Note: the PDK is modified. The flow below ran on ASAP7 with modified .lib files, in which the cells' delays, pin capacitances and power were randomly rescaled. The results are therefore not those of the original ASAP7. The other PDK files (.lef, .gds, wire RC) are unchanged.

==> src/rtl/p_decoder_3to5_acc_if.sv <==
// Position-beat input stream and reconstructed-mask output stream of p_decoder_3to5_acc.
interface p_decoder_3to5_acc_if #(
  parameter int MASK_W = 5,
  parameter int POS_W  = 3
);
  logic              in_valid;
  logic              in_ready;
  logic [POS_W-1:0]  in_pos;
  logic              in_last;
  logic              in_empty;
  logic              out_valid;
  logic              out_ready;
  logic [MASK_W-1:0] out_mask;
  logic [POS_W:0]    out_cnt;
  logic              out_err;

  modport master (
    output in_valid, in_pos, in_last, in_empty, out_ready,
    input  in_ready, out_valid, out_mask, out_cnt, out_err
  );

  modport slave (
    input  in_valid, in_pos, in_last, in_empty, out_ready,
    output in_ready, out_valid, out_mask, out_cnt, out_err
  );
endinterface

==> src/rtl/p_decoder_3to5_acc.sv <==
// Rebuilds MSB-first bitmasks from a stream of position codes, one group at a time,
// reporting popcount and a sticky per-group protocol error flag.
module p_decoder_3to5_acc #(
  parameter int MASK_W = 5,
  parameter int POS_W  = 3
) (
  input logic               clk,
  input logic               reset,
  p_decoder_3to5_acc_if.slave bus
);

  typedef enum logic {COLLECT, HOLD} state_t;

  state_t            state, state_next;
  logic              ready, accept, close;
  logic [MASK_W-1:0] hit, acc, acc_next, mask_r;
  logic [POS_W:0]    cnt_next, cnt_r;
  logic [POS_W-1:0]  last_pos;
  logic              err, err_next, err_r, first;
  logic              range_err, dup_err, order_err, beat_err;

  always_ff @(posedge clk) begin
    if (reset) state <= COLLECT;
    else       state <= state_next;
  end

  // A closing beat during the drain cycle re-enters HOLD with the new group.
  always_comb begin
    state_next = state;
    ready      = (state == COLLECT) | bus.out_ready;
    accept     = bus.in_valid & ready;
    close      = accept & (bus.in_last | bus.in_empty);
    if (close)
      state_next = HOLD;
    else if (state == HOLD && bus.out_ready)
      state_next = COLLECT;
  end

  always_comb begin
    hit = '0;
    for (int unsigned i = 0; i < MASK_W; i++) begin
      if (!bus.in_empty && bus.in_pos == POS_W'(MASK_W - 1 - i))
        hit[i] = 1'b1;
    end
    range_err = ({1'b0, bus.in_pos} >= (POS_W+1)'(MASK_W));
    dup_err   = |(acc & hit);
    order_err = !first && (bus.in_pos <= last_pos);
    if (bus.in_empty) beat_err = !first;
    else              beat_err = range_err | dup_err | order_err;
    acc_next = acc | hit;
    err_next = err | beat_err;
    cnt_next = '0;
    for (int unsigned i = 0; i < MASK_W; i++)
      cnt_next = cnt_next + (POS_W+1)'(acc_next[i]);
  end

  always_ff @(posedge clk) begin
    if (reset) begin
      acc      <= '0;
      err      <= 1'b0;
      first    <= 1'b1;
      last_pos <= '0;
      mask_r   <= '0;
      cnt_r    <= '0;
      err_r    <= 1'b0;
    end else if (accept) begin
      if (close) begin
        mask_r <= acc_next;
        cnt_r  <= cnt_next;
        err_r  <= err_next;
        acc    <= '0;
        err    <= 1'b0;
        first  <= 1'b1;
      end else begin
        acc <= acc_next;
        err <= err_next;
        if (!bus.in_empty) begin
          first    <= 1'b0;
          last_pos <= bus.in_pos;
        end
      end
    end
  end

  always_comb begin
    bus.in_ready  = ready;
    bus.out_valid = (state == HOLD);
    bus.out_mask  = mask_r;
    bus.out_cnt   = cnt_r;
    bus.out_err   = err_r;
  end

endmodule

==> src/flat_wrapper.sv <==
// flat-port wrapper written by rule: the top's interface ports become plain ports
module p_decoder_3to5_acc_flat 
#(
  parameter int MASK_W = 5,
  parameter int POS_W  = 3
)
  (clk, reset, bus_in_valid, bus_in_pos, bus_in_last, bus_in_empty, bus_out_ready, bus_in_ready, bus_out_valid, bus_out_mask, bus_out_cnt, bus_out_err);
  p_decoder_3to5_acc_if #(.MASK_W(MASK_W), .POS_W(POS_W)) bus_i ();
  input logic clk;
  input logic reset;
  input wire logic [$bits(bus_i.in_valid)-1:0] bus_in_valid;
  input wire logic [$bits(bus_i.in_pos)-1:0] bus_in_pos;
  input wire logic [$bits(bus_i.in_last)-1:0] bus_in_last;
  input wire logic [$bits(bus_i.in_empty)-1:0] bus_in_empty;
  input wire logic [$bits(bus_i.out_ready)-1:0] bus_out_ready;
  output wire logic [$bits(bus_i.in_ready)-1:0] bus_in_ready;
  output wire logic [$bits(bus_i.out_valid)-1:0] bus_out_valid;
  output wire logic [$bits(bus_i.out_mask)-1:0] bus_out_mask;
  output wire logic [$bits(bus_i.out_cnt)-1:0] bus_out_cnt;
  output wire logic [$bits(bus_i.out_err)-1:0] bus_out_err;
  assign bus_i.in_valid = bus_in_valid;
  assign bus_i.in_pos = bus_in_pos;
  assign bus_i.in_last = bus_in_last;
  assign bus_i.in_empty = bus_in_empty;
  assign bus_i.out_ready = bus_out_ready;
  assign bus_in_ready = bus_i.in_ready;
  assign bus_out_valid = bus_i.out_valid;
  assign bus_out_mask = bus_i.out_mask;
  assign bus_out_cnt = bus_i.out_cnt;
  assign bus_out_err = bus_i.out_err;
  p_decoder_3to5_acc #(.MASK_W(MASK_W), .POS_W(POS_W)) u_core (.clk(clk), .reset(reset), .bus(bus_i));
endmodule
==> config.mk <==
export PLATFORM = asap7
export DESIGN_NAME = p_decoder_3to5_acc_flat
export DESIGN_NICKNAME = d
export VERILOG_FILES = /design/src/rtl/p_decoder_3to5_acc_if.sv /design/src/rtl/p_decoder_3to5_acc.sv /design/src/flat_wrapper.sv
export SDC_FILE = /design/constraint.sdc
export NUM_CORES = 1
export LEC_CHECK = 0
export ABC_AREA = 1
export BC_NLDM_LIB_FILES = /design/modified/asap7sc7p5t_AO_RVT_FF_nldm_211120.lib /design/modified/asap7sc7p5t_INVBUF_RVT_FF_nldm_220122.lib /design/modified/asap7sc7p5t_OA_RVT_FF_nldm_211120.lib /design/modified/asap7sc7p5t_SIMPLE_RVT_FF_nldm_211120.lib /design/modified/asap7sc7p5t_SEQ_RVT_FF_nldm_220123.lib
export BUFFER_PORTS_ARGS = -buffer_cell BUFx2_ASAP7_75t_R
export CAP_MARGIN = 20
export CORE_MARGIN = 1
export CORE_UTILIZATION = 25
export CORNER = BC
export CTS_CLUSTER_DIAMETER = 5
export CTS_CLUSTER_SIZE = 20
export DETAILED_ROUTE_END_ITERATION = 7
export GPL_TIMING_DRIVEN = 0
export HOLD_SLACK_MARGIN = 15.0
export MAX_ROUTING_LAYER = M5
export PLACE_DENSITY = 0.51
export SETUP_SLACK_MARGIN = 30.0
export SKIP_LAST_GASP = 1
export SYNTH_ARGS = -nofsm -noshare
export SYNTH_HDL_FRONTEND = slang
export SYNTH_SLANG_ARGS = --single-unit
==> constraint.sdc <==
# times in ps, capacitances in fF
create_clock -name clk -period 316 [get_ports clk]
set_clock_uncertainty 15 [all_clocks]
set_input_delay 94.8 -clock clk [delete_from_list [all_inputs] [get_ports clk]]
set_output_delay 94.8 -clock clk [all_outputs]
set_load 10 [all_outputs]
==> asap7_excerpts/config.mk <==
# Excerpt of asap7/config.mk
# A value set with ?= is a default, which the design's own settings replace.
export DONT_USE_CELLS          = *x1p*_ASAP7* *xp*_ASAP7*
export DONT_USE_CELLS          += SDF* ICG*
export IO_PLACER_H             ?= M4
export IO_PLACER_V             ?= M5
export MIN_ROUTING_LAYER       ?= M2
export MIN_CLK_ROUTING_LAYER   ?= M4
export MAX_ROUTING_LAYER       ?= M7
==> asap7_excerpts/tech.lef <==
# Excerpt of asap7/lef/asap7_tech_1x_201209.lef
LAYER M1
  TYPE ROUTING ;
  DIRECTION VERTICAL ;
  PITCH 0.036 ;
  WIDTH 0.018 ;
END M1
LAYER M2
  TYPE ROUTING ;
  DIRECTION HORIZONTAL ;
  WIDTH 0.018 ;
  PITCH 0.045 0.036 ;
END M2
LAYER M3
  TYPE ROUTING ;
  DIRECTION VERTICAL ;
  PITCH 0.036 ;
  WIDTH 0.018 ;
END M3
LAYER M4
  TYPE ROUTING ;
  DIRECTION HORIZONTAL ;
  PITCH 0.048 ;
  WIDTH 0.024 ;
END M4
LAYER M5
  TYPE ROUTING ;
  DIRECTION VERTICAL ;
  PITCH 0.048 ;
  WIDTH 0.024 ;
END M5
LAYER M6
  TYPE ROUTING ;
  DIRECTION HORIZONTAL ;
  PITCH 0.064 ;
  WIDTH 0.032 ;
END M6
LAYER M7
  TYPE ROUTING ;
  DIRECTION VERTICAL ;
  PITCH 0.064 ;
  WIDTH 0.032 ;
  TYPE ROUTING ;
  DIRECTION VERTICAL ;
END M7
# Excerpt of asap7/lef/asap7sc7p5t_28_R_1x_220121a.lef
SITE asap7sc7p5t
  CLASS CORE ;
  SIZE 0.054 BY 0.270 ;
END asap7sc7p5t
==> asap7_excerpts/setRC.tcl <==
# Excerpt of asap7/setRC.tcl
# Resistance in kohm and capacitance in fF, per um of wire. Final timing uses extracted values instead.
set_layer_rc -layer M2 -resistance 4.62311E-02 -capacitance 1.84542E-01
set_layer_rc -layer M3 -resistance 3.63251E-02 -capacitance 1.53955E-01
set_layer_rc -layer M4 -resistance 2.03083E-02 -capacitance 1.89434E-01
set_layer_rc -layer M5 -resistance 1.93005E-02 -capacitance 1.71593E-01
set_layer_rc -layer M6 -resistance 1.18619E-02 -capacitance 1.76146E-01
set_layer_rc -layer M7 -resistance 1.25311E-02 -capacitance 1.47030E-01
set_wire_rc -signal -resistance 3.23151E-02 -capacitance 1.73323E-01
set_wire_rc -clock -resistance 5.13971E-02 -capacitance 1.44549E-01
==> asap7_excerpts/modified/cells.lib <==
/* modified .lib (not the original values) */
/* Excerpt of the modified library that the flow read. Cells: for some kinds of gate, the type with
   the most total area after synthesis (run 1). Some cells of the worst setup path after synthesis
   (run 1) are included. Delay tables are given for some arcs of that path, cut to the rows and
   columns near its slews and loads. Where several tables fit an arc's edges, the slowest sets its
   delay; tables that set no delay on this path are left out. The other tables are samples, cut to
   their first index points. All files have the units and conditions of the first. Other cells,
   attributes and tables are omitted. */
/* /design/modified/asap7sc7p5t_AO_RVT_FF_nldm_211120.lib (modified) */
library (asap7sc7p5t_AO_RVT_FF_nldm_211120) {
  delay_model : table_lookup;
  capacitive_load_unit (1,ff);
  leakage_power_unit : "1pW";
  time_unit : "1ps";
  voltage_unit : "1V";
  input_threshold_pct_fall : 50;
  input_threshold_pct_rise : 50;
  nom_voltage : 0.77;
  output_threshold_pct_fall : 50;
  output_threshold_pct_rise : 50;
  slew_lower_threshold_pct_fall : 10;
  slew_lower_threshold_pct_rise : 10;
  slew_upper_threshold_pct_fall : 90;
  slew_upper_threshold_pct_rise : 90;
  lu_table_template (delay_template_7x7_x1) {
    variable_1 : input_net_transition;
    variable_2 : total_output_net_capacitance;
  }
  cell (AO21x1_ASAP7_75t_R) {
    area : 0.08748;
    pin (Y) {
      direction : output;
      function : "(A1 * A2) + (B)";
      timing () {
        related_pin : "A1";
        timing_sense : positive_unate;
        timing_type : combinational;
        cell_fall (delay_template_7x7_x1) {
          index_1 ("10, 20");
          index_2 ("1.44, 2.88");
          values ( \
            "16.4977, 19.9826", \
            "19.1604, 22.6518" \
          );
        }
      }
    }
    pin (A1) {
      direction : input;
      capacitance : 0.477406;
    }
    pin (A2) {
      direction : input;
      capacitance : 0.488313;
    }
    pin (B) {
      direction : input;
      capacitance : 0.488537;
    }
  }
  cell (AO22x2_ASAP7_75t_R) {
    area : 0.1458;
    leakage_power () {
      value : 220.691;
    }
    pin (Y) {
      direction : output;
      function : "(A1 * A2) + (B1 * B2)";
    }
    pin (A1) {
      direction : input;
      capacitance : 0.440982;
    }
    pin (A2) {
      direction : input;
      capacitance : 0.479281;
    }
    pin (B1) {
      direction : input;
      capacitance : 0.469223;
    }
    pin (B2) {
      direction : input;
      capacitance : 0.49955;
    }
  }
}
/* /design/modified/asap7sc7p5t_INVBUF_RVT_FF_nldm_220122.lib (modified) */
library (asap7sc7p5t_INVBUF_RVT_FF_nldm_211120) {
  lu_table_template (delay_template_7x7_x1) {
    variable_1 : input_net_transition;
    variable_2 : total_output_net_capacitance;
  }
  power_lut_template (power_template_7x7_x1) {
    variable_1 : input_transition_time;
    variable_2 : total_output_net_capacitance;
  }
  cell (BUFx6f_ASAP7_75t_R) {
    area : 0.1458;
    leakage_power () {
      value : 467.065;
    }
    pin (Y) {
      direction : output;
      function : "A";
      timing () {
        related_pin : "A";
        timing_sense : positive_unate;
        timing_type : combinational;
        cell_rise (delay_template_7x7_x1) {
          index_1 ("5, 10, 20");
          index_2 ("2.88, 5.76, 11.52");
          values ( \
            "8.60829, 9.91629, 12.1782", \
            "9.8215, 11.1229, 13.3651", \
            "11.7736, 13.0901, 15.342" \
          );
        }
      }
    }
    pin (A) {
      direction : input;
      capacitance : 1.10652;
    }
  }
  cell (INVx1_ASAP7_75t_R) {
    area : 0.04374;
    leakage_power () {
      value : 33.2685;
    }
    pin (Y) {
      direction : output;
      function : "!A";
      timing () {
        related_pin : "A";
        timing_sense : negative_unate;
        timing_type : combinational;
        cell_fall (delay_template_7x7_x1) {
          index_1 ("20, 40");
          index_2 ("0.72, 1.44");
          values ( \
            "9.74823, 13.3099", \
            "12.2498, 17.0519" \
          );
        }
      }
      internal_power () {
        related_pin : "A";
        rise_power (power_template_7x7_x1) {
          index_1 ("5, 10, 20");
          index_2 ("0.72, 1.44, 2.88");
          values ( \
            "0.099913, 0.102901, 0.105353", \
            "0.096199, 0.0979974, 0.0998176", \
            "0.0974963, 0.098199, 0.0987853" \
          );
        }
      }
    }
    pin (A) {
      direction : input;
      capacitance : 0.451253;
    }
  }
}
/* /design/modified/asap7sc7p5t_OA_RVT_FF_nldm_211120.lib (modified) */
library (asap7sc7p5t_OA_RVT_FF_nldm_211120) {
  lu_table_template (delay_template_7x7_x1) {
    variable_1 : input_net_transition;
    variable_2 : total_output_net_capacitance;
  }
  cell (OA21x2_ASAP7_75t_R) {
    area : 0.10206;
    leakage_power () {
      value : 153.911;
    }
    pin (Y) {
      direction : output;
      function : "(A1 * B) + (A2 * B)";
    }
    pin (A1) {
      direction : input;
      capacitance : 0.599806;
    }
    pin (A2) {
      direction : input;
      capacitance : 0.629035;
    }
    pin (B) {
      direction : input;
      capacitance : 0.617231;
    }
  }
  cell (OAI22x1_ASAP7_75t_R) {
    area : 0.1458;
    pin (Y) {
      direction : output;
      function : "(!A1 * !A2) + (!B1 * !B2)";
      timing () {
        related_pin : "B1";
        timing_sense : negative_unate;
        timing_type : combinational;
        when : "(A1 * A2 * !B2)";
        cell_rise (delay_template_7x7_x1) {
          index_1 ("10, 20");
          index_2 ("0.72, 1.44");
          values ( \
            "9.2286, 10.9199", \
            "11.0555, 12.9288" \
          );
        }
      }
    }
    pin (A1) {
      direction : input;
      capacitance : 1.16171;
    }
    pin (A2) {
      direction : input;
      capacitance : 1.29513;
    }
    pin (B1) {
      direction : input;
      capacitance : 1.07126;
    }
    pin (B2) {
      direction : input;
      capacitance : 1.21178;
    }
  }
}
/* /design/modified/asap7sc7p5t_SIMPLE_RVT_FF_nldm_211120.lib (modified) */
library (asap7sc7p5t_SIMPLE_RVT_FF_nldm_250407) {
  lu_table_template (delay_template_7x7) {
    variable_1 : input_net_transition;
    variable_2 : total_output_net_capacitance;
  }
  power_lut_template (power_template_7x7) {
    variable_1 : input_transition_time;
    variable_2 : total_output_net_capacitance;
  }
  cell (AND2x2_ASAP7_75t_R) {
    area : 0.08748;
    cell_leakage_power : 131.601;
    leakage_power () {
      value : 131.601;
    }
    pin (Y) {
      direction : output;
      function : "(A * B)";
      timing () {
        related_pin : "A";
        timing_sense : positive_unate;
        timing_type : combinational;
        cell_rise (delay_template_7x7) {
          index_1 ("5, 10");
          index_2 ("1.44, 2.88");
          values ( \
            "13.7802, 16.1398", \
            "14.7, 17.0573" \
          );
        }
      }
    }
    pin (A) {
      direction : input;
      capacitance : 0.52594;
    }
    pin (B) {
      direction : input;
      capacitance : 0.53662;
    }
  }
  cell (FAx1_ASAP7_75t_R) {
    area : 0.20412;
    cell_leakage_power : 142.521;
    leakage_power () {
      value : 142.521;
    }
    pin (CON) {
      direction : output;
      function : "(!A * !B) + (!A * !CI) + (!B * !CI)";
    }
    pin (SN) {
      direction : output;
      function : "(A * B * !CI) + (A * !B * CI) + (!A * B * CI) + (!A * !B * !CI)";
      timing () {
        related_pin : "B";
        timing_sense : positive_unate;
        timing_type : combinational;
        when : "(!A * CI)";
        cell_fall (delay_template_7x7) {
          index_1 ("10, 20");
          index_2 ("0.72, 1.44");
          values ( \
            "22.4596, 29.9958", \
            "24.84, 32.4114" \
          );
        }
      }
    }
    pin (A) {
      direction : input;
      capacitance : 1.73679;
    }
    pin (B) {
      direction : input;
      capacitance : 1.90568;
    }
    pin (CI) {
      direction : input;
      capacitance : 1.4036;
    }
  }
  cell (NAND2x1_ASAP7_75t_R) {
    area : 0.08748;
    cell_leakage_power : 140.934;
    leakage_power () {
      value : 140.934;
    }
    pin (Y) {
      direction : output;
      function : "(!A) + (!B)";
      timing () {
        related_pin : "B";
        timing_sense : negative_unate;
        timing_type : combinational;
        cell_rise (delay_template_7x7) {
          index_1 ("5, 10, 20");
          index_2 ("1.44, 2.88, 5.76, 11.52");
          values ( \
            "9.1433, 13.5049, 21.9589, 38.654", \
            "10.908, 15.2792, 23.7925, 40.5409", \
            "14.124, 18.9913, 27.5202, 44.3295" \
          );
        }
      }
    }
    pin (A) {
      direction : input;
      capacitance : 0.787655;
    }
    pin (B) {
      direction : input;
      capacitance : 0.788801;
    }
  }
  cell (NOR2x1_ASAP7_75t_R) {
    area : 0.08748;
    cell_leakage_power : 72.0205;
    leakage_power () {
      value : 72.0205;
    }
    pin (Y) {
      direction : output;
      function : "(!A * !B)";
      timing () {
        related_pin : "A";
        timing_sense : negative_unate;
        timing_type : combinational;
        cell_fall (delay_template_7x7) {
          index_1 ("5, 10, 20, 40");
          index_2 ("1.44, 2.88, 5.76");
          values ( \
            "6.7382, 9.38969, 14.59", \
            "7.91298, 10.5803, 15.8024", \
            "10.0507, 13.0006, 18.2548", \
            "12.9881, 16.8219, 23.075" \
          );
        }
      }
      internal_power () {
        related_pin : "B";
        rise_power (power_template_7x7) {
          index_1 ("5, 10");
          index_2 ("0.72, 1.44");
          values ( \
            "0.588605, 0.602207", \
            "0.573481, 0.584762" \
          );
        }
      }
    }
    pin (A) {
      direction : input;
      capacitance : 0.849763;
    }
    pin (B) {
      direction : input;
      capacitance : 0.861268;
    }
  }
  cell (TIELOx1_ASAP7_75t_R) {
    area : 0.04374;
    cell_leakage_power : 1.64235;
    leakage_power () {
      value : 1.64235;
    }
    pin (L) {
      direction : output;
      function : "0";
    }
  }
  cell (XOR2x2_ASAP7_75t_R) {
    area : 0.16038;
    cell_leakage_power : 271.278;
    leakage_power () {
      value : 271.278;
    }
    pin (Y) {
      direction : output;
      function : "(A * !B) + (!A * B)";
      timing () {
        related_pin : "A";
        timing_sense : non_unate;
        timing_type : combinational;
        cell_rise (delay_template_7x7) {
          index_1 ("5, 10, 20");
          index_2 ("1.44, 2.88");
          values ( \
            "26.9915, 30.0124", \
            "28.7061, 31.7317", \
            "31.6879, 34.7161" \
          );
        }
      }
    }
    pin (A) {
      direction : input;
      capacitance : 0.756828;
    }
    pin (B) {
      direction : input;
      capacitance : 0.822122;
    }
  }
}
/* /design/modified/asap7sc7p5t_SEQ_RVT_FF_nldm_220123.lib (modified) */
library (asap7sc7p5t_SEQ_RVT_FF_nldm_220123) {
  lu_table_template (delay_template_7x7) {
    variable_1 : input_net_transition;
    variable_2 : total_output_net_capacitance;
  }
  power_lut_template (passive_power_template_7x1) {
    variable_1 : input_transition_time;
  }
  cell (DFFHQNx1_ASAP7_75t_R) {
    area : 0.2916;
    leakage_power () {
      value : 226.047;
    }
    pin (QN) {
      direction : output;
      function : "IQN";
      timing () {
        related_pin : "CLK";
        timing_sense : non_unate;
        timing_type : rising_edge;
        cell_rise (delay_template_7x7) {
          index_1 ("5, 10, 20");
          index_2 ("0.72, 1.44, 2.88");
          values ( \
            "48.6071, 53.4041, 61.2474", \
            "50.872, 55.6118, 63.464", \
            "54.564, 59.364, 67.2058" \
          );
        }
      }
    }
    pin (CLK) {
      direction : input;
      capacitance : 0.391508;
      internal_power () {
        when : "(!D * !QN)";
        fall_power (passive_power_template_7x1) {
          index_1 ("5, 10, 20");
          values ( \
            "0.693441, 0.687844, 0.682862" \
          );
        }
      }
    }
    pin (D) {
      direction : input;
      capacitance : 0.466012;
    }
    ff (IQN,IQNN) {
      clocked_on : "CLK";
      next_state : "!D";
    }
  }
}
The following results are with the modified .lib, not the original.
# ---- Cells and area after synthesis (run 1), for the excerpt's cell types
# cell_type n area_um2
set synth_cells_by_type {}
lappend synth_cells_by_type {DFFHQNx1 20 5.832}
lappend synth_cells_by_type {NOR2x1 15 1.312}
lappend synth_cells_by_type {INVx1 25 1.094}
lappend synth_cells_by_type {AO22x2 6 0.875}
lappend synth_cells_by_type {AO21x1 7 0.612}
lappend synth_cells_by_type {OA21x2 6 0.612}
lappend synth_cells_by_type {NAND2x1 6 0.525}
lappend synth_cells_by_type {FAx1 2 0.408}
lappend synth_cells_by_type {OAI22x1 2 0.292}
lappend synth_cells_by_type {AND2x2 3 0.262}
lappend synth_cells_by_type {XOR2x2 1 0.160}
lappend synth_cells_by_type {BUFx6f 1 0.146}
lappend synth_cells_by_type {TIELOx1 1 0.044}
lappend synth_cells_by_type {{other types (13)} 31 3.616}
lappend synth_cells_by_type {total 126 15.790}

# ---- Cell delays on the worst setup path before layout (run 1)
# No wires, ideal clock.
dict set report synth_path_start {
  path_kind {input to register}
  port_arrival_ps 94.8
}
# cell_type pins edges input_slew_ps load_cap_fF arc_delay_ps
set synth_arcs {}
lappend synth_arcs {NOR2x1 {A -> Y} {rise -> fall} 0.0 2.00 6.6}
lappend synth_arcs {NAND2x1 {B -> Y} {fall -> rise} 10.4 3.28 16.6}
lappend synth_arcs {INVx1 {A -> Y} {rise -> fall} 26.7 0.47 9.2}
lappend synth_arcs {AO21x1 {A1 -> Y} {fall -> fall} 11.1 2.19 18.6}
lappend synth_arcs {XOR2x2 {A -> Y} {fall -> rise} 13.0 1.74 30.2}
lappend synth_arcs {FAx1 {A -> SN} {rise -> rise} 11.4 1.61 31.0}
lappend synth_arcs {NOR2x1 {A -> Y} {rise -> fall} 32.8 2.77 15.2}
lappend synth_arcs {FAx1 {B -> SN} {fall -> fall} 17.8 1.07 28.0}
lappend synth_arcs {OAI22x1 {B1 -> Y} {fall -> rise} 19.8 0.47 10.4}
dict set report synth_capture {
  arrival_ps 260.6
  required_ps 280.5
  slack_ps 19.9
}

The following results are with the modified .lib, not the original.
==> run_results.csv, run 1 <==
group,metric,value,unit
status,status,"finished, final reports clean",
floorplanning,die_h,9.95,microns
floorplanning,die_w,9.95,microns
final_layout,nets,161,
setup_path,cp-end-kind,"flip-flop",
grt,grt-ovfl-total,0,
final_layout,stdcell_count,207,
logic_synthesis,ys_seq_elements,20,
hold_path,worstHoldPathCells,1,
setup_path,start_kind,"primary input",
logic_synthesis,yosys.area.top_type_share,0.369,
job,drv_cap,0,
clocking,clk_latency,25,ps
clocking,clockBufferDepth,2,
logic_synthesis,synth-seq-area-share,0.369,
routing,wl_per_cell,1.25,microns
routing,dr_total_vias,1009,
routing,totalWireLength,258,microns
clocking,cts_tree,"done",
grt,grt_pass1_wl,447,microns
timing,worstMarginPinSlew,36.8,ps
timing,drv_slew,0,
setup_path,critPathKind,"in2reg",
setup_path,reg2regPathDepth,7,
floorplanning,rows,29,
power_and_ir_drop,ir_drop,0.00181,V
timing,final.setup.tns,0,ps
hold_path,hold_path_class,"reg2reg",
final_layout,diodes,0,
routing,m3_length,112,microns
routing,first_pass_iters,3,
setup_path,cp_max_fo,5,
grt,grt_max_degree,13,
logic_synthesis,yosysUniqueCellTypes,26,
routing,avgViaCountPerCell,4.87,
floorplanning,coreArea,61.7,sq um
placement,dp.cells,202,
clocking,numCtsBuffers,3,
placement,place_hpwl,221,microns
grt,grt_usage,0.0458,
routing,drcViolationCount,0,
clocking,cts-root-buf,"BUFx2",
clocking,cts.clk_slew.worst_paths,18,ps
clocking,cts.sinks,20,
power_and_ir_drop,powerDensity,8910,nW/um^2
setup_path,worst_ep_required_time,312,ps
floorplanning,dieArea,98.9,sq um
routing,m2_length,120,microns
clocking,cts_max_level,1,
placement,gp_congestion,0.550,
final_layout,finalInstanceArea,19.3,sq um
floorplanning,start_util,0.256,
floorplanning,io_pins,21,
placement,io_buffers,18,
power_and_ir_drop,p_total,172,uW
timing,finalCritPeriodShare,0.890,
logic_synthesis,synth_cells,126,
timing,layout_min_cycle_time,281,ps
routing,postRouteAntennaNets,0,
routing,drt_iter0_markers,23,
timing,rsz0062_at_grt,"false",
logic_synthesis,synth_nets,137,
logic_synthesis,synth_warnings,1,
logic_synthesis,syn_avg_cell_area,0.125,sq um
logic_synthesis,yosys.area.top_type,"DFFHQNx1",
final_layout,area_growth,22.3,%
power_and_ir_drop,p_leak,17.2,nW
grt,grt_pass1_vias,1055,
placement,dpl_cell_area,18.9,sq um
final_layout,drive_gt1_frac,0.403,
timing,hold_viol,0,
final_layout,final_util,0.313,
timing,setup_viol,0,
timing,fmax,3560,MHz
setup_path,cp_data_arrival_time,277,ps
clocking,cts_resized,0,
timing,slew_headroom,0.885,
logic_synthesis,syn_area,15.8,sq um
logic_synthesis,ys_top_cells_by_area,"DFFHQNx1 (37%), NOR2x1 (8.3%), INVx1 (6.9%)",
routing,wl_m4,18,microns
-- cells in the final DEF (no fill, tap or decap), drive strengths merged, types with 2 or more instances in the layout --
cell type | Yosys | layout
FA | 2 | 2
OA211 | 3 | 3
INV | 32 | 33
NOR2 | 17 | 17
DFFHQN | 20 | 20
NAND2 | 9 | 9
NOR3 | 4 | 4
AOI21 | 6 | 6
AO22 | 6 | 6
AO21 | 7 | 7
OA21 | 6 | 6
BUF | 3 | 25
OAI21 | 3 | 3
OAI22 | 2 | 2
AND2 | 3 | 3
-- power by group --
part | internal [mW] | leakage, nW | switching (mW) | total, mW
Combinational | 0.0126 | 12.0 | 0.0246 | 0.0372
Sequential | 0.0943 | 4.88 | 0.00146 | 0.0957
Clock | 0.0128 | 0.300 | 0.0263 | 0.0391
Total | 0.120 | 17.2 | 0.0524 | 0.172
-- cells in the mapped netlist --
master / n
AOI22x1: 1
NOR2x2: 2
NAND2x1: 6
OAI21x1: 3
OAI22x1: 2
OA211x2: 3
OA21x2: 6
NOR3x1: 4
DFFHQNx1: 20
NAND2x2: 3
XOR2x2: 1
BUFx2: 1
TIELOx1: 1
INVx4: 2
INVx6: 1
AOI21x1: 6
INVx1: 25
INVx2: 3
AO21x1: 7
NOR2x1: 15
AO22x2: 6
INVx3: 1
BUFx6f: 1
BUFx3: 1
AND2x2: 3
FAx1: 2
-- flip-flops by register name (all words and copies together) (netlist names) --
register / cells
u_core.acc: 5
u_core.bus.out_mask: 5
u_core.bus.out_cnt: 3
u_core.last_pos: 3
u_core.bus.out_err: 1
u_core.bus.out_valid: 1
u_core.err: 1
u_core.first: 1
-- cells by family (layout without fill, tap and decap cells) --
kind of cell,count (synthesis),after routing,share of synthesized area
AOI/OAI and AO/OA,34,34,0.249
adders and majority gates,2,2,0.0259
xor gates and xnor gates,1,1,0.0102
other,1,1,0.00277
buffers and inverters,35,58,0.123
and+or+nand+nor,33,33,0.220
DFF,20,20,0.369
-- area by class of cell --
class | instances | area [sq um]
clock inverters | 1 | 0.0875
flip-flops and latches | 20 | 5.83
repair buffers | 19 | 1.40
multi-input cells | 70 | 8.09
tie cells | 1 | 0.0437
inverters | 32 | 1.65
well taps | 58 | 1.69
clock buffers | 3 | 0.219
plain buffers | 3 | 0.306
fillers | 311 | 42.4
-- worst max-delay path, stage by stage --
cell and delay [ps]:
BUFx2 13, NOR2x2 8, NAND2x2 14, INVx2 7, AO21x1 18, XOR2x2 32
FAx1 32, NOR2x1 15, FAx1 29, OAI22x1 11
-- per-stage QoR --
stage / hold WS (ps) / setup WS (ps)
after floorplan: 28.2 / 28.9
final: 29.5 / 34.8
after global routing: 31.8 / 30.4
after global placement: 29.7 / 4.74
after detailed placement: 29.7 / 3.62
after CTS: 29.9 / 34.9
-- layer usage --
layer | up-vias | global-route usage | share of wire
M1 | 432 | - | -
M2 | 532 | 0.0825 | 0.47
M3 | 36 | 0.0629 | 0.43
M4 | 9 | 0.0190 | 0.070
M5 | 0 | 0.00777 | 0.023
M6 | 0 | - | 0
M7 | - | - | 0
-- final timing paths --
check,from,end,slack [ps]
worst min register to register,u_core.bus.out_cnt[2]$_SDFFE_PP0P_,u_core.bus.out_cnt[2]$_SDFFE_PP0P_,30
worst max-delay path,bus_in_empty,u_core.bus.out_cnt[1]$_SDFFE_PP0P_,35
worst max register to register,u_core.acc[1]$_SDFFE_PP0P_,u_core.bus.out_cnt[1]$_SDFFE_PP0P_,72
worst min-delay path,u_core.bus.out_cnt[2]$_SDFFE_PP0P_,u_core.bus.out_cnt[2]$_SDFFE_PP0P_,30
-- repair_timing --
action | CTS | global route
endpoints found under the setup margin | 0 | 1
setup buffers | 0 | 1
hold endpoints to repair | 0 | 0
hold buffers | 0 | 0
Power figures use the tool's default switching activity.
==> run 2, diff against run 1 <==
Settings changed: CORE_UTILIZATION 25 to 50, CTS_CLUSTER_DIAMETER 5 to 15, PLACE_DENSITY 0.51 to 0.81.
The following results are with the modified .lib, not the original.
==> run_results.csv, run 2 (synthesis results as in run 1) <==
group,metric,value,unit
status,status,"finished, final reports clean",
clocking,cts.clk_slew.worst_paths,16,ps
setup_path,cp_data_arrival_time,276,ps
timing,fmax,3560,MHz
power_and_ir_drop,ir_drop,0.00509,V
floorplanning,die_h,7.62,microns
clocking,holdBufCountCts,0,
final_layout,diodes,0,
routing,avgViaCountPerCell,5.37,
timing,fin_hold_ws,29.2,ps
power_and_ir_drop,p_sw,49.3,uW
grt,grt_max_degree,11,
clocking,cts.sinks,20,
timing,finalCritPeriodShare,0.888,
timing,setup_viol,0,
grt,grt_usage,0.0710,
clocking,cts_max_level,1,
final_layout,drive_gt1_frac,0.403,
floorplanning,coreArea,30.0,sq um
hold_path,hold_path_class,"reg2reg",
job,drv_cap,0,
power_and_ir_drop,powerDensity,8980,nW/um^2
final_layout,area_growth,19.0,%
final_layout,final_util,0.626,
clocking,cts-root-buf,"BUFx2",
floorplanning,io_pins,21,
timing,hold_viol,0,
power_and_ir_drop,p_int,119,uW
timing,slew_headroom,0.885,
routing,postRouteAntennaNets,0,
routing,dr_total_vias,1014,
setup_path,worst_ep_required_time,311,ps
timing,drv_slew,0,
routing,wl_per_cell,1.24,microns
floorplanning,die_w,7.62,microns
power_and_ir_drop,switching_share,0.292,
grt,grt_pass1_vias,1037,
timing,layout_min_cycle_time,281,ps
placement,place_hpwl,201,microns
power_and_ir_drop,p_leak,17.3,nW
timing,worstMarginPinSlew,36.9,ps
final_layout,final_common_cell,"INVx1",
timing,final.setup.tns,0,ps
timing,rsz0062_at_grt,"false",
clocking,clk_latency,24,ps
setup_path,cp_max_fo,5,
floorplanning,rows,20,
routing,first_pass_iters,2,
placement,io_buffers,18,
floorplanning,start_util,0.526,
power_and_ir_drop,p_seq_frac,0.569,
floorplanning,dieArea,58.0,sq um
setup_path,start_kind,"primary input",
grt,grt_pass1_wl,414,microns
setup_path,critPathKind,"in2reg",
clocking,clockBufferDepth,2,
final_layout,finalInstanceArea,18.8,sq um
clocking,numCtsBuffers,3,
placement,dpl_cell_area,18.4,sq um
routing,drcViolationCount,0,
final_layout,nets,162,
power_and_ir_drop,p_total,169,uW
setup_path,cp-end-kind,"flip-flop",
power_and_ir_drop,clockPowerShare,0.206,
grt,grt-ovfl-total,0,
power_and_ir_drop,pwr-share-comb,0.226,
clocking,cts_tree,"done",
placement,gp_congestion,0.548,
final_layout,final_cell_mix,"INVx1 (24), BUFx2 (22), DFFHQNx1 (20), NOR2x1 (14), AO21x1 (7)",
routing,totalWireLength,235,microns
routing,drt_iter0_markers,9,
==> run 2: cell count changes in the layout (fill, tap and decap cells not counted) <==
| cell | change |
|---|---|
| BUFx3 | +1 |
| INVx4 | -1 |
==> run 2: power by group through the flow <==
stage | Sequential [mW] | Clock [mW] | Combinational, mW
2_1_floorplan | 0.0989 | 0 | 0.0301
3_3_place_gp | 0.0990 | 0 | 0.0368
3_5_place_dp | 0.0991 | 0 | 0.0373
4_1_cts | 0.0960 | 0.0351 | 0.0373
5_1_grt | 0.0960 | 0.0373 | 0.0400
6_report | 0.0960 | 0.0347 | 0.0381
==> run 2: per-layer routing <==
layer  wire length [microns]  track usage  part of all wire
M2                        98        0.119              0.42
M3                       114        0.112              0.49
M4                        13       0.0141             0.055
M5                         8       0.0195             0.034
M6                         0            -                 0
M7                         0            -                 0
==> run 2: timing repair <==
action / in CTS / in global routing
resized for setup: 0 / 0
setup buffers: 0 / 2
setup endpoints to repair: 0 / 1
==> run 2: worst max-delay path, stage by stage <==
cell and delay [ps]:
BUFx2 13, NOR2x2 8, NAND2x2 14, INVx2 7, AO21x1 18, XOR2x2 32
FAx1 33, NOR2x1 13, FAx1 29, OAI22x1 11
==> run 2: layout make-up <==
type                            count  area [sq um]
Tie cell                            1        0.0437
Inverter                           32          1.65
Sequential cell                    20          5.83
Buffer                              3         0.306
Clock buffer                        3         0.219
Timing Repair Buffer               20          1.49
Tap cell                           40          1.17
Multi-Input combinational cell     70          8.09
Fill cell                         166          11.2
==> run 2: path summary, 6_finish.rpt <==
kind,depth (start not counted),end,slack (ps),from
hold / removal,1,u_core.bus.out_cnt[2]$_SDFFE_PP0P_,29,u_core.bus.out_cnt[2]$_SDFFE_PP0P_
setup reg to reg,7,u_core.bus.out_cnt[1]$_SDFFE_PP0P_,75,u_core.acc[1]$_SDFFE_PP0P_
setup / recovery,10,u_core.bus.out_cnt[1]$_SDFFE_PP0P_,35,bus_in_empty
hold reg to reg,1,u_core.bus.out_cnt[2]$_SDFFE_PP0P_,29,u_core.bus.out_cnt[2]$_SDFFE_PP0P_
==> run 2: per-stage QoR <==
stage               std cells  worst slack (ps)
finish                    189              35.3
detailed placement        184              1.64
floorplan                 126              28.9
global route              189              28.1
global placement          184              4.78
CTS                       187              31.1
==> run 3, diff against run 2 <==
Settings changed: PLACE_DENSITY 0.81 to 0.7.
The following results are with the modified .lib, not the original.
==> run_results.csv, run 3 (synthesis results as in run 1) <==
group,metric,value,unit
grt,grt_pass1_wl,418,microns
clocking,cts_tree,"done",
job,drv_cap,0,
timing,final.setup.tns,0,ps
final_layout,drive_gt1_frac,0.399,
routing,drcViolationCount,0,
setup_path,reg2regPathDepth,7,
final_layout,final_common_cell,"INVx1",
grt,grt_pass1_vias,1018,
final_layout,area_growth,18.5,%
floorplanning,die_w,7.62,microns
placement,io_buffers,18,
grt,grt_max_degree,13,
final_layout,seqCellArea,5.83,sq um
final_layout,finalInstanceArea,18.7,sq um
setup_path,worst_ep_required_time,312,ps
final_layout,diodes,0,
floorplanning,rows,20,
timing,rsz0062_at_grt,"false",
power_and_ir_drop,p_leak,17.0,nW
routing,drt_iter0_markers,13,
hold_path,hold_path_class,"reg2reg",
routing,first_pass_iters,2,
final_layout,final_cell_mix,"INVx1 (24), BUFx2 (22), DFFHQNx1 (20), NOR2x1 (14), AO21x1 (7)",
timing,finalCritPeriodShare,0.884,
grt,grt_usage,0.0713,
power_and_ir_drop,ir_drop,0.00433,V
timing,slew_headroom,0.887,
floorplanning,coreArea,30.0,sq um
clocking,cts_setup_buffers,0,
final_layout,nets,160,
routing,dr_total_vias,1018,
setup_path,start_kind,"primary input",
clocking,cts_max_level,1,
hold_path,worstHoldPathCells,1,
timing,worstMarginPinSlew,36.2,ps
clocking,cts.clk_slew.worst_paths,17,ps
placement,gp_congestion,0.526,
setup_path,timing.rr.start,"u_core.acc[1]$_SDFFE_PP0P_",
routing,wl_per_cell,1.24,microns
clocking,clk_latency,25,ps
routing,totalWireLength,234,microns
hold_path,worstHoldStart,"u_core.bus.out_cnt[2]$_SDFFE_PP0P_",
final_layout,multi_input_area,8.09,sq um
setup_path,rrSetupSlack,75,ps
power_and_ir_drop,p_total,172,uW
power_and_ir_drop,powerDensity,9180,nW/um^2
setup_path,r2r_end,"u_core.bus.out_cnt[1]$_SDFFE_PP0P_",
grt,grt-ovfl-total,0,
placement,place_hpwl,195,microns
timing,fmax,3580,MHz
status,status,"finished, final reports clean",
routing,postRouteAntennaNets,0,
setup_path,cp_data_arrival_time,275,ps
clocking,cts_resized,0,
hold_path,hold-path-endpoint,"u_core.bus.out_cnt[2]$_SDFFE_PP0P_",
final_layout,fillCellCount,167,
timing,hold_viol,0,
placement,dpl_cell_area,18.4,sq um
floorplanning,io_pins,21,
setup_path,cp_max_fo,5,
routing,avgViaCountPerCell,5.41,
clocking,cts.sinks,20,
timing,layout_min_cycle_time,279,ps
clocking,cts-root-buf,"BUFx2",
setup_path,cp-end-kind,"flip-flop",
floorplanning,start_util,0.526,
floorplanning,dieArea,58.0,sq um
setup_path,critPathKind,"in2reg",
clocking,holdBufCountCts,0,
timing,drv_slew,0,
timing,setup_viol,0,
clocking,numCtsBuffers,3,
floorplanning,die_h,7.62,microns
clocking,clockBufferDepth,2,
-- run 3: cell types whose count changed in the layout (fill, tap and decap cells not counted), sizes merged --
cell and delta:
INV +1, BUF -2
-- run 3: how the worst max path moves through the flow --
stage	endpoint	from	slack, ps
after CTS	u_core.bus.out_cnt[1]$_SDFFE_PP0P_	bus_in_empty	37
after detailed placement	u_core.bus.out_cnt[1]$_SDFFE_PP0P_	bus_in_empty	5
after global routing	u_core.bus.out_cnt[1]$_SDFFE_PP0P_	bus_in_empty	31
after global placement	u_core.bus.out_cnt[1]$_SDFFE_PP0P_	bus_in_empty	6
after floorplan	u_core.bus.out_cnt[1]$_SDFFE_PP0P_	bus_in_pos[2]	29
final	u_core.bus.out_cnt[1]$_SDFFE_PP0P_	bus_in_empty	37
-- run 3: power breakdown --
part	total [mW]	internal [mW]	switching, mW	leakage (nW)
sequential	0.0958	0.0943	0.00145	4.88
clock	0.0390	0.0128	0.0262	0.300
combinational	0.0370	0.0125	0.0244	11.8
total	0.172	0.120	0.0521	17.0
-- run 3: metrics by stage --
step           hold slack [ps]  cells  utilization  setup slack, ps
6_report                  29.6    188        0.623             36.8
3_5_place_dp              30.1    184        0.613             4.74
2_1_floorplan             28.2    126            -             28.9
3_3_place_gp              29.4    184        0.613             5.53
5_1_grt                   32.4    188        0.623             30.8
4_1_cts                   30.2    188        0.623             36.8
-- run 3: cell type report --
type / count / share of cell area
repair buffers: 18 / 0.0701
clock buffers: 3 / 0.0117
inverters: 32 / 0.0881
multi-input cells: 70 / 0.433
clock inverters: 1 / 0.00468
tie cells: 1 / 0.00234
flip-flops and latches: 20 / 0.312
well taps: 40 / 0.0624
plain buffers: 3 / 0.0164
-- run 3: critical path, stage by stage --
cell and delay (ps):
BUFx2 13, NOR2x2 8, NAND2x2 14, INVx2 7
AO21x1 18, XOR2x2 31, FAx1 32, NOR2x1 16
FAx1 29, OAI22x1 11
-- run 3: per-layer routing --
| layer | routed length [microns] | track usage | vias up |
|---|---|---|---|
| M1 | - | - | 430 |
| M2 | 101 | 0.123 | 527 |
| M3 | 108 | 0.106 | 42 |
| M4 | 12 | 0.0155 | 19 |
| M5 | 11 | 0.0238 | 0 |
| M6 | 0 | - | 0 |
| M7 | 0 | - | - |
